$ cat src/rtl/pipeline_hazard_ctrl_pkg.sv
// Shared widths, FSM state encoding and helpers for the pipeline hazard controller.
package pipeline_hazard_ctrl_pkg;

    localparam int WORD_SIZE           = 16;
    localparam int MEM_TIMEOUT_DEFAULT = 64;
    localparam int REG_ADDR_W          = 2;

    typedef enum logic {
        HZ_RUN      = 1'b0,
        HZ_MEM_WAIT = 1'b1
    } hz_state_t;

    // Counter increment that sticks at all-ones instead of wrapping.
    function automatic logic [WORD_SIZE-1:0] sat_inc(input logic [WORD_SIZE-1:0] v);
        return (&v) ? v : v + 1'b1;
    endfunction

endpackage

$ cat src/rtl/pipeline_hazard_ctrl_if.sv
// Stage-status inputs and stage-control outputs exchanged between pipeline and hazard controller.
interface pipeline_hazard_ctrl_if;
    import pipeline_hazard_ctrl_pkg::*;

    logic [REG_ADDR_W-1:0] id_rs;
    logic [REG_ADDR_W-1:0] id_rt;
    logic                  id_use_rs;
    logic                  id_use_rt;
    logic [REG_ADDR_W-1:0] ex_rd;
    logic                  ex_MemRead;
    logic                  mem_B_OP;
    logic                  mem_B_cond;
    logic                  dmem_req;
    logic                  dmem_ready;

    logic                  pc_write;
    logic                  pc_src_branch;
    logic                  if_id_write;
    logic                  if_id_flush;
    logic                  id_ex_write;
    logic                  id_ex_flush;
    logic                  ex_mem_write;
    logic                  ex_mem_flush;
    logic [WORD_SIZE-1:0]  stall_cnt;
    logic [WORD_SIZE-1:0]  flush_cnt;
    logic                  mem_timeout;

    // master: the pipeline datapath; slave: the hazard controller.
    modport master (
        output id_rs, id_rt, id_use_rs, id_use_rt, ex_rd, ex_MemRead,
               mem_B_OP, mem_B_cond, dmem_req, dmem_ready,
        input  pc_write, pc_src_branch, if_id_write, if_id_flush,
               id_ex_write, id_ex_flush, ex_mem_write, ex_mem_flush,
               stall_cnt, flush_cnt, mem_timeout
    );

    modport slave (
        input  id_rs, id_rt, id_use_rs, id_use_rt, ex_rd, ex_MemRead,
               mem_B_OP, mem_B_cond, dmem_req, dmem_ready,
        output pc_write, pc_src_branch, if_id_write, if_id_flush,
               id_ex_write, id_ex_flush, ex_mem_write, ex_mem_flush,
               stall_cnt, flush_cnt, mem_timeout
    );

endinterface

$ cat src/rtl/pipeline_hazard_ctrl_load_use_detect.sv
// Combinational load-use compare: an EX load whose destination feeds an ID source.
module load_use_detect
    import pipeline_hazard_ctrl_pkg::*;
(
    input  logic                  ex_mem_read,
    input  logic [REG_ADDR_W-1:0] ex_rd,
    input  logic [REG_ADDR_W-1:0] id_rs,
    input  logic [REG_ADDR_W-1:0] id_rt,
    input  logic                  id_use_rs,
    input  logic                  id_use_rt,
    output logic                  hazard
);

    logic [REG_ADDR_W-1:0] src_reg [2];
    logic [1:0]            src_used;
    logic [1:0]            src_match;

    assign src_reg[0]  = id_rs;
    assign src_reg[1]  = id_rt;
    assign src_used    = {id_use_rt, id_use_rs};

    generate
        for (genvar gi = 0; gi < 2; gi++) begin : g_src
            assign src_match[gi] = src_used[gi] && (src_reg[gi] == ex_rd);
        end
    endgenerate

    assign hazard = ex_mem_read && (|src_match);

endmodule

$ cat src/rtl/pipeline_hazard_ctrl.sv
// Stall/flush sequencer: memory-freeze FSM with watchdog, priority control mux and perf counters.
module pipeline_hazard_ctrl
    import pipeline_hazard_ctrl_pkg::*;
#(
    parameter int MEM_TIMEOUT = MEM_TIMEOUT_DEFAULT
) (
    input  logic                   clk,
    input  logic                   reset,
    pipeline_hazard_ctrl_if.slave  hz
);

    localparam int                WAIT_W      = $clog2(MEM_TIMEOUT + 1);
    localparam logic [WAIT_W-1:0] TIMEOUT_VAL = WAIT_W'(MEM_TIMEOUT);

    hz_state_t            state_reg, state_next;
    logic [WAIT_W-1:0]    wait_cnt_reg, wait_cnt_inc;
    logic [WORD_SIZE-1:0] stall_cnt_reg, flush_cnt_reg;
    logic                 mem_timeout_reg;

    logic load_use, freeze, branch_fire;
    logic pc_write, pc_src_branch, if_id_write, if_id_flush;
    logic id_ex_write, id_ex_flush, ex_mem_write, ex_mem_flush;

    load_use_detect u_load_use (
        .ex_mem_read (hz.ex_MemRead),
        .ex_rd       (hz.ex_rd),
        .id_rs       (hz.id_rs),
        .id_rt       (hz.id_rt),
        .id_use_rs   (hz.id_use_rs),
        .id_use_rt   (hz.id_use_rt),
        .hazard      (load_use)
    );

    // A MEM_WAIT cycle that sees dmem_ready behaves exactly like RUN.
    assign freeze = ((state_reg == HZ_RUN) && hz.dmem_req && !hz.dmem_ready) ||
                    ((state_reg == HZ_MEM_WAIT) && !hz.dmem_ready);

    always_comb begin
        state_next    = freeze ? HZ_MEM_WAIT : HZ_RUN;
        branch_fire   = 1'b0;
        pc_write      = 1'b1;
        pc_src_branch = 1'b0;
        if_id_write   = 1'b1;
        if_id_flush   = 1'b0;
        id_ex_write   = 1'b1;
        id_ex_flush   = 1'b0;
        ex_mem_write  = 1'b1;
        ex_mem_flush  = 1'b0;
        if (reset) begin
            state_next   = HZ_RUN;
            pc_write     = 1'b0;
            if_id_write  = 1'b0;
            id_ex_write  = 1'b0;
            ex_mem_write = 1'b0;
            if_id_flush  = 1'b1;
            id_ex_flush  = 1'b1;
            ex_mem_flush = 1'b1;
        end else if (freeze) begin
            pc_write     = 1'b0;
            if_id_write  = 1'b0;
            id_ex_write  = 1'b0;
            ex_mem_write = 1'b0;
        end else if (hz.mem_B_OP && hz.mem_B_cond) begin
            branch_fire   = 1'b1;
            pc_src_branch = 1'b1;
            if_id_flush   = 1'b1;
            id_ex_flush   = 1'b1;
            ex_mem_flush  = 1'b1;
        end else if (load_use) begin
            pc_write    = 1'b0;
            if_id_write = 1'b0;
            id_ex_flush = 1'b1;
        end
    end

    assign wait_cnt_inc = (wait_cnt_reg == TIMEOUT_VAL) ? wait_cnt_reg : wait_cnt_reg + 1'b1;

    always_ff @(posedge clk) begin
        if (reset) begin
            state_reg       <= HZ_RUN;
            wait_cnt_reg    <= '0;
            stall_cnt_reg   <= '0;
            flush_cnt_reg   <= '0;
            mem_timeout_reg <= 1'b0;
        end else begin
            state_reg <= state_next;
            if (state_reg == HZ_MEM_WAIT && !hz.dmem_ready) begin
                wait_cnt_reg <= wait_cnt_inc;
                if (wait_cnt_inc == TIMEOUT_VAL)
                    mem_timeout_reg <= 1'b1;
            end else begin
                wait_cnt_reg <= '0;
            end
            if (!pc_write)
                stall_cnt_reg <= sat_inc(stall_cnt_reg);
            if (branch_fire)
                flush_cnt_reg <= sat_inc(flush_cnt_reg);
        end
    end

    assign hz.pc_write      = pc_write;
    assign hz.pc_src_branch = pc_src_branch;
    assign hz.if_id_write   = if_id_write;
    assign hz.if_id_flush   = if_id_flush;
    assign hz.id_ex_write   = id_ex_write;
    assign hz.id_ex_flush   = id_ex_flush;
    assign hz.ex_mem_write  = ex_mem_write;
    assign hz.ex_mem_flush  = ex_mem_flush;
    assign hz.stall_cnt     = stall_cnt_reg;
    assign hz.flush_cnt     = flush_cnt_reg;
    assign hz.mem_timeout   = mem_timeout_reg;

endmodule

$ cat src/flat_wrapper.sv
// flat-port wrapper written by rule: the top's interface ports become plain ports
module pipeline_hazard_ctrl_flat import pipeline_hazard_ctrl_pkg::*;
#(
    parameter int MEM_TIMEOUT = MEM_TIMEOUT_DEFAULT
)
  (clk, reset, hz_id_rs, hz_id_rt, hz_id_use_rs, hz_id_use_rt, hz_ex_rd, hz_ex_MemRead, hz_mem_B_OP, hz_mem_B_cond, hz_dmem_req, hz_dmem_ready, hz_pc_write, hz_pc_src_branch, hz_if_id_write, hz_if_id_flush, hz_id_ex_write, hz_id_ex_flush, hz_ex_mem_write, hz_ex_mem_flush, hz_stall_cnt, hz_flush_cnt, hz_mem_timeout);
  pipeline_hazard_ctrl_if hz_i ();
  input  logic clk;
  input  logic reset;
  input wire logic [$bits(hz_i.id_rs)-1:0] hz_id_rs;
  input wire logic [$bits(hz_i.id_rt)-1:0] hz_id_rt;
  input wire logic [$bits(hz_i.id_use_rs)-1:0] hz_id_use_rs;
  input wire logic [$bits(hz_i.id_use_rt)-1:0] hz_id_use_rt;
  input wire logic [$bits(hz_i.ex_rd)-1:0] hz_ex_rd;
  input wire logic [$bits(hz_i.ex_MemRead)-1:0] hz_ex_MemRead;
  input wire logic [$bits(hz_i.mem_B_OP)-1:0] hz_mem_B_OP;
  input wire logic [$bits(hz_i.mem_B_cond)-1:0] hz_mem_B_cond;
  input wire logic [$bits(hz_i.dmem_req)-1:0] hz_dmem_req;
  input wire logic [$bits(hz_i.dmem_ready)-1:0] hz_dmem_ready;
  output wire logic [$bits(hz_i.pc_write)-1:0] hz_pc_write;
  output wire logic [$bits(hz_i.pc_src_branch)-1:0] hz_pc_src_branch;
  output wire logic [$bits(hz_i.if_id_write)-1:0] hz_if_id_write;
  output wire logic [$bits(hz_i.if_id_flush)-1:0] hz_if_id_flush;
  output wire logic [$bits(hz_i.id_ex_write)-1:0] hz_id_ex_write;
  output wire logic [$bits(hz_i.id_ex_flush)-1:0] hz_id_ex_flush;
  output wire logic [$bits(hz_i.ex_mem_write)-1:0] hz_ex_mem_write;
  output wire logic [$bits(hz_i.ex_mem_flush)-1:0] hz_ex_mem_flush;
  output wire logic [$bits(hz_i.stall_cnt)-1:0] hz_stall_cnt;
  output wire logic [$bits(hz_i.flush_cnt)-1:0] hz_flush_cnt;
  output wire logic [$bits(hz_i.mem_timeout)-1:0] hz_mem_timeout;
  assign hz_i.id_rs = hz_id_rs;
  assign hz_i.id_rt = hz_id_rt;
  assign hz_i.id_use_rs = hz_id_use_rs;
  assign hz_i.id_use_rt = hz_id_use_rt;
  assign hz_i.ex_rd = hz_ex_rd;
  assign hz_i.ex_MemRead = hz_ex_MemRead;
  assign hz_i.mem_B_OP = hz_mem_B_OP;
  assign hz_i.mem_B_cond = hz_mem_B_cond;
  assign hz_i.dmem_req = hz_dmem_req;
  assign hz_i.dmem_ready = hz_dmem_ready;
  assign hz_pc_write = hz_i.pc_write;
  assign hz_pc_src_branch = hz_i.pc_src_branch;
  assign hz_if_id_write = hz_i.if_id_write;
  assign hz_if_id_flush = hz_i.if_id_flush;
  assign hz_id_ex_write = hz_i.id_ex_write;
  assign hz_id_ex_flush = hz_i.id_ex_flush;
  assign hz_ex_mem_write = hz_i.ex_mem_write;
  assign hz_ex_mem_flush = hz_i.ex_mem_flush;
  assign hz_stall_cnt = hz_i.stall_cnt;
  assign hz_flush_cnt = hz_i.flush_cnt;
  assign hz_mem_timeout = hz_i.mem_timeout;
  pipeline_hazard_ctrl #(.MEM_TIMEOUT(MEM_TIMEOUT)) u_core (.clk(clk), .reset(reset), .hz(hz_i));
endmodule
$ cat config.mk
export PLATFORM = asap7
export DESIGN_NAME = pipeline_hazard_ctrl_flat
export DESIGN_NICKNAME = d
export VERILOG_FILES = /design/src/rtl/pipeline_hazard_ctrl_pkg.sv /design/src/rtl/pipeline_hazard_ctrl_if.sv /design/src/rtl/pipeline_hazard_ctrl_load_use_detect.sv /design/src/rtl/pipeline_hazard_ctrl.sv /design/src/flat_wrapper.sv
export SDC_FILE = /design/constraint.sdc
export NUM_CORES = 1
export LEC_CHECK = 0
export BUFFER_PORTS_ARGS = -buffer_cell BUFx2_ASAP7_75t_R
export CAP_MARGIN = 20
export CORE_ASPECT_RATIO = 1.2
export CORE_MARGIN = 1
export CORE_UTILIZATION = 50
export CORNER = TC
export DETAILED_ROUTE_END_ITERATION = 12
export PLACE_DENSITY = 0.8
export RECOVER_POWER = 25
export SLEW_MARGIN = 20
export SYNTH_ARGS = -nofsm -noshare
export SYNTH_HDL_FRONTEND = slang
export SYNTH_HIERARCHICAL = 1
export SYNTH_MINIMUM_KEEP_SIZE = 0
export SYNTH_SLANG_ARGS = --single-unit
$ cat constraint.sdc
# times in ps, capacitances in fF
create_clock -name clk -period 290 [get_ports clk]
set_input_delay 43.5 -clock clk [delete_from_list [all_inputs] [get_ports clk]]
set_output_delay 43.5 -clock clk [all_outputs]
set_load 1 [all_outputs]
==> results of run 1 <==
[area by class of cell]
| class | count | area share (%) |
|---|---|---|
| multi-input combinational | 163 | 43.6 |
| inverter | 41 | 4.21 |
| tap | 64 | 4.38 |
| clock buffer | 8 | 1.99 |
| sequential | 41 | 28.1 |
| timing repair buffer | 93 | 17.7 |
[what timing repair did]
| action | in CTS | in global routing |
|---|---|---|
| gates resized for setup | 1 | 1 |
| pin swaps | 2 | 3 |
| setup buffers | 4 | 4 |
| hold endpoints to repair | 0 | 0 |
| gates cloned | 1 | 0 |
| setup endpoints to repair | 10 | 7 |
[layer usage]
| metal | GRT usage [%] | part of all wire (%) | up-vias |
|---|---|---|---|
| M5 | 3.50 | 5.6 | 0 |
| M3 | 15.9 | 51 | 120 |
| M4 | 2.51 | 7.1 | 39 |
| M2 | 16.1 | 37 | 1338 |
| M6 | 0 | 0 | 0 |
| M7 | 0 | 0 | - |
| M1 | - | - | 1071 |
[placed cells by master, fill, tap and decap left out, drive strengths merged, types with 7 or more instances in the layout]
cell	netlist	layout
AND3	18	18
AO21	7	7
BUF	17	101
DFFHQN	41	41
INV	41	41
OA211	11	11
OA31	7	7
OAI21	22	22
OR2	8	8
OR3	25	25
OR4	14	15
[cells by family (layout without fill, tap and decap cells)]
kind of cell	after synthesis	count (layout)
buffers and inverters	58	142
AOI/OAI and AO/OA	63	63
and+or+nand+nor	91	92
DFF	41	41
xor gates and xnor gates	8	8
[where the power goes]
part	internal [mW]	switching (mW)
sequential	0.168	0.00101
clock	0.0497	0.0547
combinational	0.0181	0.0191
[per-stage QoR]
stage / hold WS, ps / setup TNS (ps) / worst slack [ps] / utilization, %
global placement: 54.9 / -13.1 / -5.17 / 63.5
global route: 10.6 / -2.24 / -1.58 / 66.1
finish: 13.1 / 0 / 6.39 / 66.1
floorplan: 52.7 / -28.6 / -9.91 / -
CTS: 11.9 / 0 / 1.09 / 65.6
detailed placement: 54.4 / -28.2 / -9.70 / 63.5
[how the worst min path moves through the flow]
stage | start | cells past startpoint | to | slack, ps
4_1_cts | reset | 2 | u_core/hz.stall_cnt[15] | 12
5_1_grt | reset | 2 | u_core/hz.stall_cnt[15] | 11
2_1_floorplan | u_core/hz.flush_cnt[15] | 1 | u_core/hz.flush_cnt[15] | 53
3_5_place_dp | u_core/hz.flush_cnt[15] | 1 | u_core/hz.flush_cnt[15] | 54
6_report | reset | 2 | u_core/hz.stall_cnt[15] | 13
3_3_place_gp | u_core/hz.flush_cnt[15] | 1 | u_core/hz.flush_cnt[15] | 55
[worst max-delay path: cells and delay by family, from the launching register on]
kind | cells | cell delay [ps]
flops | 1 | 65
compound gates | 3 | 73
buf+inv | 2 | 47
==> qor.yml, run 1 <==
cts-root-buf: "BUFx2"
dpl_cell_area_um2: 40.9
drc: 0
hold_class: "in -> reg"
cp.required_ps: 247
relSlewSlack_pct: 82.5
fp.dieH_um: 11.0
finalCritPeriodShare_pct: 97.8
yosysTopAreaCell: "DFFHQNx1"
initial_core_util_pct: 52.1
wl_per_cell_um: 1.58
crit_chain: "AOI21x1 > BUFx6f > OAI21x1 > AO21x1 > BUFx2"
synth-simple-area-share_pct: 25.5
synth-xor-area-share_pct: 4.00
antenna_left: 0
grt_max_degree: 33
final_area_um2: 42.6
hpwl_um: 497
wl_m3_um: 328
core_um2: 64.4
crit_slowest_cell: "DFFHQNx1"
period_needed_ps: 284
grt_pass1_wl_um: 1060
clockBufferDepth: 2
synthDominantCellAreaShare_pct: 35.6
yosysWarnings: 34
rr_worst_depth: 6
regArea_um2: 12.0
cts_made_buffers: 5
clk_latency_ps: 55
ff2ff_setup_slack_ps: 10
die_w_um: 9.48
ir_worst_vdd_uv: 2650
post-place-cells: 393
ys_types: 31
worstSetupStartpoint: "u_core/state_reg"
syn_avg_cell_area_um2: 0.129
drive_gt1_share_pct: 43.1
stdcell_count: 410
top_level_ports: 56
rr_startpoint: "u_core/hz.flush_cnt[2]"
syn_inst: 261
path_class: "reg -> out"
final-hold-violation-count: 0
r2r_end: "u_core/hz.flush_cnt[14]"
grt_pass1_vias: 2466
cts.sink_count: 41
cp_max_fo: 7
wl_m2_um: 237
async_flop_share_pct: 0
syn_nets: 276
setup_viol: 0
clkTransAtPathRegs_ps: 38
total_power_mw: 0.310
routed_wl_um: 648
gp_congestion: 0.558
synth_seq_cells: 41
cts_tree: "built"
maxCapViolCount: 0
grt-ovfl-total: 0
diodes: 0
power.leakage_nw: 43.1
synth.area.top_cells: "DFFHQNx1 36%, OAI21x1 7.6%, OR3x1 6.5%"
drt_iter0_markers: 72
multiInputGateArea_um2: 18.6
max_freq_ghz: 3.53
status: "finished, final reports clean"
synth-compound-area-share_pct: 25.4
grt_use_total_pct: 7.80
nFillCells: 361
worstSetupStartpointType: "register"
vias_per_cell: 6.26
slew_viol_final: 0
synth_flop_cell: "DFFHQNx1"
rows: 32
power.density_nw_per_um2: 7290
area_delta_synth_final_pct: 26.8
cp.arrival_ps: 240
layout.nets: 360
synth_comb_area_leader: "simple AND/OR/NAND/NOR gates"
drtPass1Iterations: 3
crit_path_end: "hz_id_ex_flush"
skew_ps: 6.21
cts-htree-levels: 2
dieArea_um2: 104
cts_hold_buf: 0
synth_commonest_cells: "41 x DFFHQNx1, 41 x INVx1, 25 x OR3x1"
critPathCaptureType: "output pin"
worst_pin_slew_ps: 56.0
max_stage_delay_ps: 65
wl_m4_um: 46
synth_area_um2: 33.6
port-buffer-count: 55
synthAdderAreaFrac_pct: 0
vias: 2568
rsz0062_at_grt: "true"
yosysSeqAreaShare_pct: 35.6
Note: power is estimated with default switching activity, not from simulation.
==> inputs of run 2 (changes only) <==
--- a/config.mk
+++ b/config.mk
@@ -6,9 +6,8 @@
 export NUM_CORES = 1
 export LEC_CHECK = 0
 export BUFFER_PORTS_ARGS = -buffer_cell BUFx2_ASAP7_75t_R
-export CAP_MARGIN = 20
 export CORE_ASPECT_RATIO = 1.2
-export CORE_MARGIN = 1
+export CORE_MARGIN = 2.5
 export CORE_UTILIZATION = 50
 export CORNER = TC
 export DETAILED_ROUTE_END_ITERATION = 12
==> run 2 against run 1 <==
Compared with the run above: routed wire length up 10%; clock power down 25%; first-iteration DRC count up 15%; flip-flop and latch count unchanged; total power down 9.1%; critical path depth up 1; fmax down 0.62%; setup slack worse by 1.8 ps; sequential power about the same; clock skew down 0.12 ps; largest cell class unchanged.
==> qor.yml, run 2 (synthesis gave the netlist of run 1 again) <==
wl_per_cell_um: 1.79
area_delta_synth_final_pct: 23.5
status: "finished, final reports clean"
clkTransAtPathRegs_ps: 34
cts-htree-levels: 2
sw_frac_of_total_pct: 24.9
holdCritStartpoint: "reset"
top_level_ports: 56
path_class: "reg -> reg"
drive_gt1_share_pct: 41.4
internal_power_mw: 0.212
cts.sink_count: 41
rsz0062_at_grt: "true"
final-hold-violation-count: 0
relSlewSlack_pct: 80.7
rr_worst_depth: 6
rr_startpoint: "u_core/hz.flush_cnt[2]"
drtPass1Iterations: 4
hold_class: "in -> reg"
cp.required_ps: 331
wl_m4_um: 68
cp_max_fo: 4
cp.arrival_ps: 326
drt_iter0_markers: 83
layout.nets: 351
nFillCells: 378
antenna_left: 0
core_um2: 63.9
drc: 0
worstSetupStartpointType: "register"
most-common-layout-cells: "64 x BUFx2, 41 x INVx1, 41 x DFFHQNx1, 25 x OR3x1"
finalCritPeriodShare_pct: 98.4
worst_pin_slew_ps: 61.8
total_power_mw: 0.282
initial_core_util_pct: 52.5
dieArea_um2: 174
hpwl_um: 584
ff2ff_setup_slack_ps: 5
hold_slack_ps: 14.2
critPathCaptureType: "register"
wl_m3_um: 348
p_comb_share_pct: 12.6
slew_viol_final: 0
fp.dieH_um: 14.0
maxCapViolCount: 0
power.leakage_nw: 40.9
diodes: 0
cts_tree: "built"
cts_made_buffers: 5
max_freq_ghz: 3.50
routed_wl_um: 716
ir_worst_vdd_uv: 2220
hold_end: "u_core/hz.flush_cnt[15]"
grt_max_degree: 33
skew_ps: 6.09
min_path_cells: 2
p_switching_mw: 0.0701
rows: 32
grt-ovfl-total: 0
port-buffer-count: 55
clk_latency_ps: 54
mostFrequentLayoutCell: "BUFx2"
die_w_um: 12.5
setup_viol: 0
period_needed_ps: 285
pwr-share-seq_pct: 59.8
clockBufferDepth: 2
grt_pass1_vias: 2453
wl_m2_um: 236
final_util_pct: 64.9
vias: 2549
r2r_end: "u_core/hz.flush_cnt[12]"
clkPwrFrac_pct: 27.6
power.density_nw_per_um2: 6810
cts-root-buf: "BUFx2"
highest_layer: "M5"
gp_congestion: 0.554
vias_per_cell: 6.37
grt_pass1_wl_um: 1150
grt_use_total_pct: 5.04
-- run 2: cell types whose count changed in the layout (fill, tap and decap cells not counted), sizes merged --
cell and delta:
BUF -10
-- run 2: how the worst max path moves through the flow --
stage / to / startpoint / cells after the start / slack [ps]
after floorplan: u_core/hz.flush_cnt[13] / u_core/hz.flush_cnt[0] / 6 / -10
after global placement: u_core/hz.flush_cnt[13] / u_core/hz.flush_cnt[3] / 5 / -5
after detailed placement: u_core/hz.flush_cnt[11] / u_core/hz.flush_cnt[3] / 5 / -9
after CTS: u_core/hz.flush_cnt[12] / u_core/hz.flush_cnt[3] / 6 / 3
after global routing: u_core/hz.flush_cnt[14] / u_core/hz.flush_cnt[2] / 6 / -0.6
final: u_core/hz.flush_cnt[12] / u_core/hz.flush_cnt[2] / 6 / 5
-- run 2: final cells by class --
type / instances / area, um^2 / share of cell area [%]
Multi-Input combinational cell: 163 / 18.6 / 44.8
Inverter: 41 / 1.79 / 4.32
Sequential cell: 41 / 12.0 / 28.8
Clock buffer: 7 / 0.554 / 1.34
Tap cell: 64 / 1.87 / 4.50
Timing Repair Buffer: 84 / 6.74 / 16.2
-- run 2: what timing repair did --
item                       in CTS  in global routing
setup endpoints to repair       7                  5
pin swaps                       3                  3
gates resized for setup         3                  0
setup buffers                   2                  2
hold buffers                    0                  0
gates cloned                    1                  0
-- run 2: power by group through the flow --
stage | logic (mW) | clock network, mW | registers, mW
finish | 0.0356 | 0.0778 | 0.169
global route | 0.0375 | 0.0837 | 0.169
CTS | 0.0359 | 0.0788 | 0.169
detailed placement | 0.0346 | 0 | 0.177
global placement | 0.0343 | 0 | 0.177
floorplan | 0.0212 | 0 | 0.177
-- run 2: worst max-delay path, stage by stage, from the launching register on --
cell      delay (ps)
DFFHQNx1          58
OR4x1             46
OR5x2             63
BUFx3             27
OR3x1             35
OAI21x1           15
OA211x2           28
-- run 2: metal layers --
metal	global-route usage, %	vias to the layer above
M3	10.1	146
M4	2.19	45
M6	0	0
M2	9.27	1306
M5	2.99	0
M1	-	1052
M7	0	-
-- run 2: stage by stage --
stage	cells	TNS, ps	area (um^2)	worst slack, ps
final	400	0	41.5	4.62
after detailed placement	388	-25.6	40.4	-9.49
after global placement	388	-13.7	40.4	-5.36
after global routing	400	-0.552	41.5	-0.552
after CTS	398	0	41.3	3.05
after floorplan	261	-28.6	33.6	-9.91
==> inputs of run 3 (changes only) <==
--- a/config.mk
+++ b/config.mk
@@ -12,7 +12,7 @@
 export CORNER = TC
 export DETAILED_ROUTE_END_ITERATION = 12
 export PLACE_DENSITY = 0.8
-export RECOVER_POWER = 25
+export RECOVER_POWER = 100
 export SLEW_MARGIN = 20
 export SYNTH_ARGS = -nofsm -noshare
 export SYNTH_HDL_FRONTEND = slang
==> run 3 against run 2 <==
Compared with the run above: routed wire length did not move; global-route usage is the same; first-iteration DRC count rose by 12%; total power fell by 0.23%.
==> qor.yml, run 3 (synthesis gave the netlist of run 1 again) <==
antenna_left: 0
vias: 2557
total_power_mw: 0.282
cts_tree: "built"
ir_worst_vdd_uv: 2220
layout.nets: 351
die_w_um: 12.5
slew_viol_final: 0
cts_hold_buf: 0
top_level_ports: 56
worst_pin_slew_ps: 61.9
max_stage_delay_ps: 63
drtPass1Iterations: 4
skew_ps: 6.11
worstSetupStartpointType: "register"
cts.sink_count: 41
vias_per_cell: 6.39
path_class: "reg -> reg"
hpwl_um: 584
grt-ovfl-total: 0
setup_viol: 0
power.leakage_nw: 40.1
fp.dieH_um: 14.0
power.density_nw_per_um2: 6820
dieArea_um2: 174
mostFrequentLayoutCell: "BUFx2"
drt_iter0_markers: 93
grt_use_total_pct: 5.04
routed_wl_um: 716
clk_latency_ps: 54
hold_slack_ps: 14.1
diodes: 0
hold_class: "in -> reg"
cts-htree-levels: 2
period_needed_ps: 286
maxCapViolCount: 0
cp.arrival_ps: 326
finalCritPeriodShare_pct: 98.5
cts_made_buffers: 5
gp_congestion: 0.554
crit_buf_inv: 1
clockBufferDepth: 2
drc: 0
grt_max_degree: 33
port-buffer-count: 55
cts-root-buf: "BUFx2"
crit_chain: "OR4x1 > OR5x2 > BUFx3 > OR3x1 > OAI21x1 > OA211x2"
drive_gt1_share_pct: 41.1
most-common-layout-cells: "77 x BUFx2, 41 x INVx1, 41 x DFFHQNx1, 25 x OR3x1, 22 x OAI21x1"
area_delta_synth_final_pct: 22.9
grt_pass1_wl_um: 1150
cp.required_ps: 331
final_util_pct: 64.6
max_freq_ghz: 3.50
grt_pass1_vias: 2453
wl_per_cell_um: 1.79
relSlewSlack_pct: 80.6
final-hold-violation-count: 0
critPathCaptureType: "register"
initial_core_util_pct: 52.5
path_delay_family: "simple AND/OR/NAND/NOR gates"
crit_slowest_cell: "OR5x2"
core_um2: 63.9
rows: 32
rsz0062_at_grt: "true"
clkTransAtPathRegs_ps: 34
status: "finished, final reports clean"
cp_max_fo: 4
## run 3: worst paths after layout
kind | start | end | slack (ps) | cells after the start
max | u_core/hz.flush_cnt[2] | u_core/hz.flush_cnt[12] | 4 | 6
min | reset | u_core/hz.flush_cnt[15] | 14 | 2
max reg2reg | u_core/hz.flush_cnt[2] | u_core/hz.flush_cnt[12] | 4 | 6
min reg2reg | u_core/hz.flush_cnt[15] | u_core/hz.flush_cnt[15] | 54 | 1
## run 3: worst register-to-register path: stages (launching register included)
cell and delay, ps:
DFFHQNx1 58, OR4x1 46, OR5x2 64, BUFx3 28, OR3x1 36, OAI21x1 16, OA211x2 28
## run 3: area by class of cell
class                           count  area (um^2)
Tap cell                           64         1.87
Fill cell                         380         22.7
Sequential cell                    41         12.0
Inverter                           41         1.79
Timing Repair Buffer               84         6.55
Multi-Input combinational cell    163         18.5
Clock buffer                        7        0.554
## run 3: timing repair
item	in CTS	in global routing
gates cloned	1	0
setup buffers	2	2
endpoints found under the setup margin	7	5
pin swaps	3	3
gates resized for setup	3	0
## run 3: routing by layer
metal  wire, um  up-vias  global-route usage, %  part of all wire [%]
M2          235     1313                   9.27                    33
M3          348      147                   10.1                    49
M7            0        -                      0                     0
M1            -     1052                      -                     -
M6            0        0                      0                     0
M4           68       45                   2.19                   9.5
M5           63        0                   2.99                   8.8
## run 3: where the power goes
| group | internal [mW] | switching, mW | leakage, nW | total (mW) |
|---|---|---|---|---|
| Sequential | 0.168 | 0.000959 | 8.99 | 0.169 |
| Combinational | 0.0163 | 0.0187 | 30.5 | 0.0350 |
| Clock | 0.0273 | 0.0505 | 0.546 | 0.0778 |
## run 3: through the flow
stage          cell area [um^2]  setup slack [ps]  setup TNS, ps  std cells
2_1_floorplan              33.6             -9.91          -28.6        261
4_1_cts                    41.3              3.05              0        398
3_5_place_dp               40.4             -9.49          -25.6        388
3_3_place_gp               40.4             -5.36          -13.7        388
5_1_grt                    41.3            -0.552         -0.552        400
6_report                   41.3              4.42              0        400
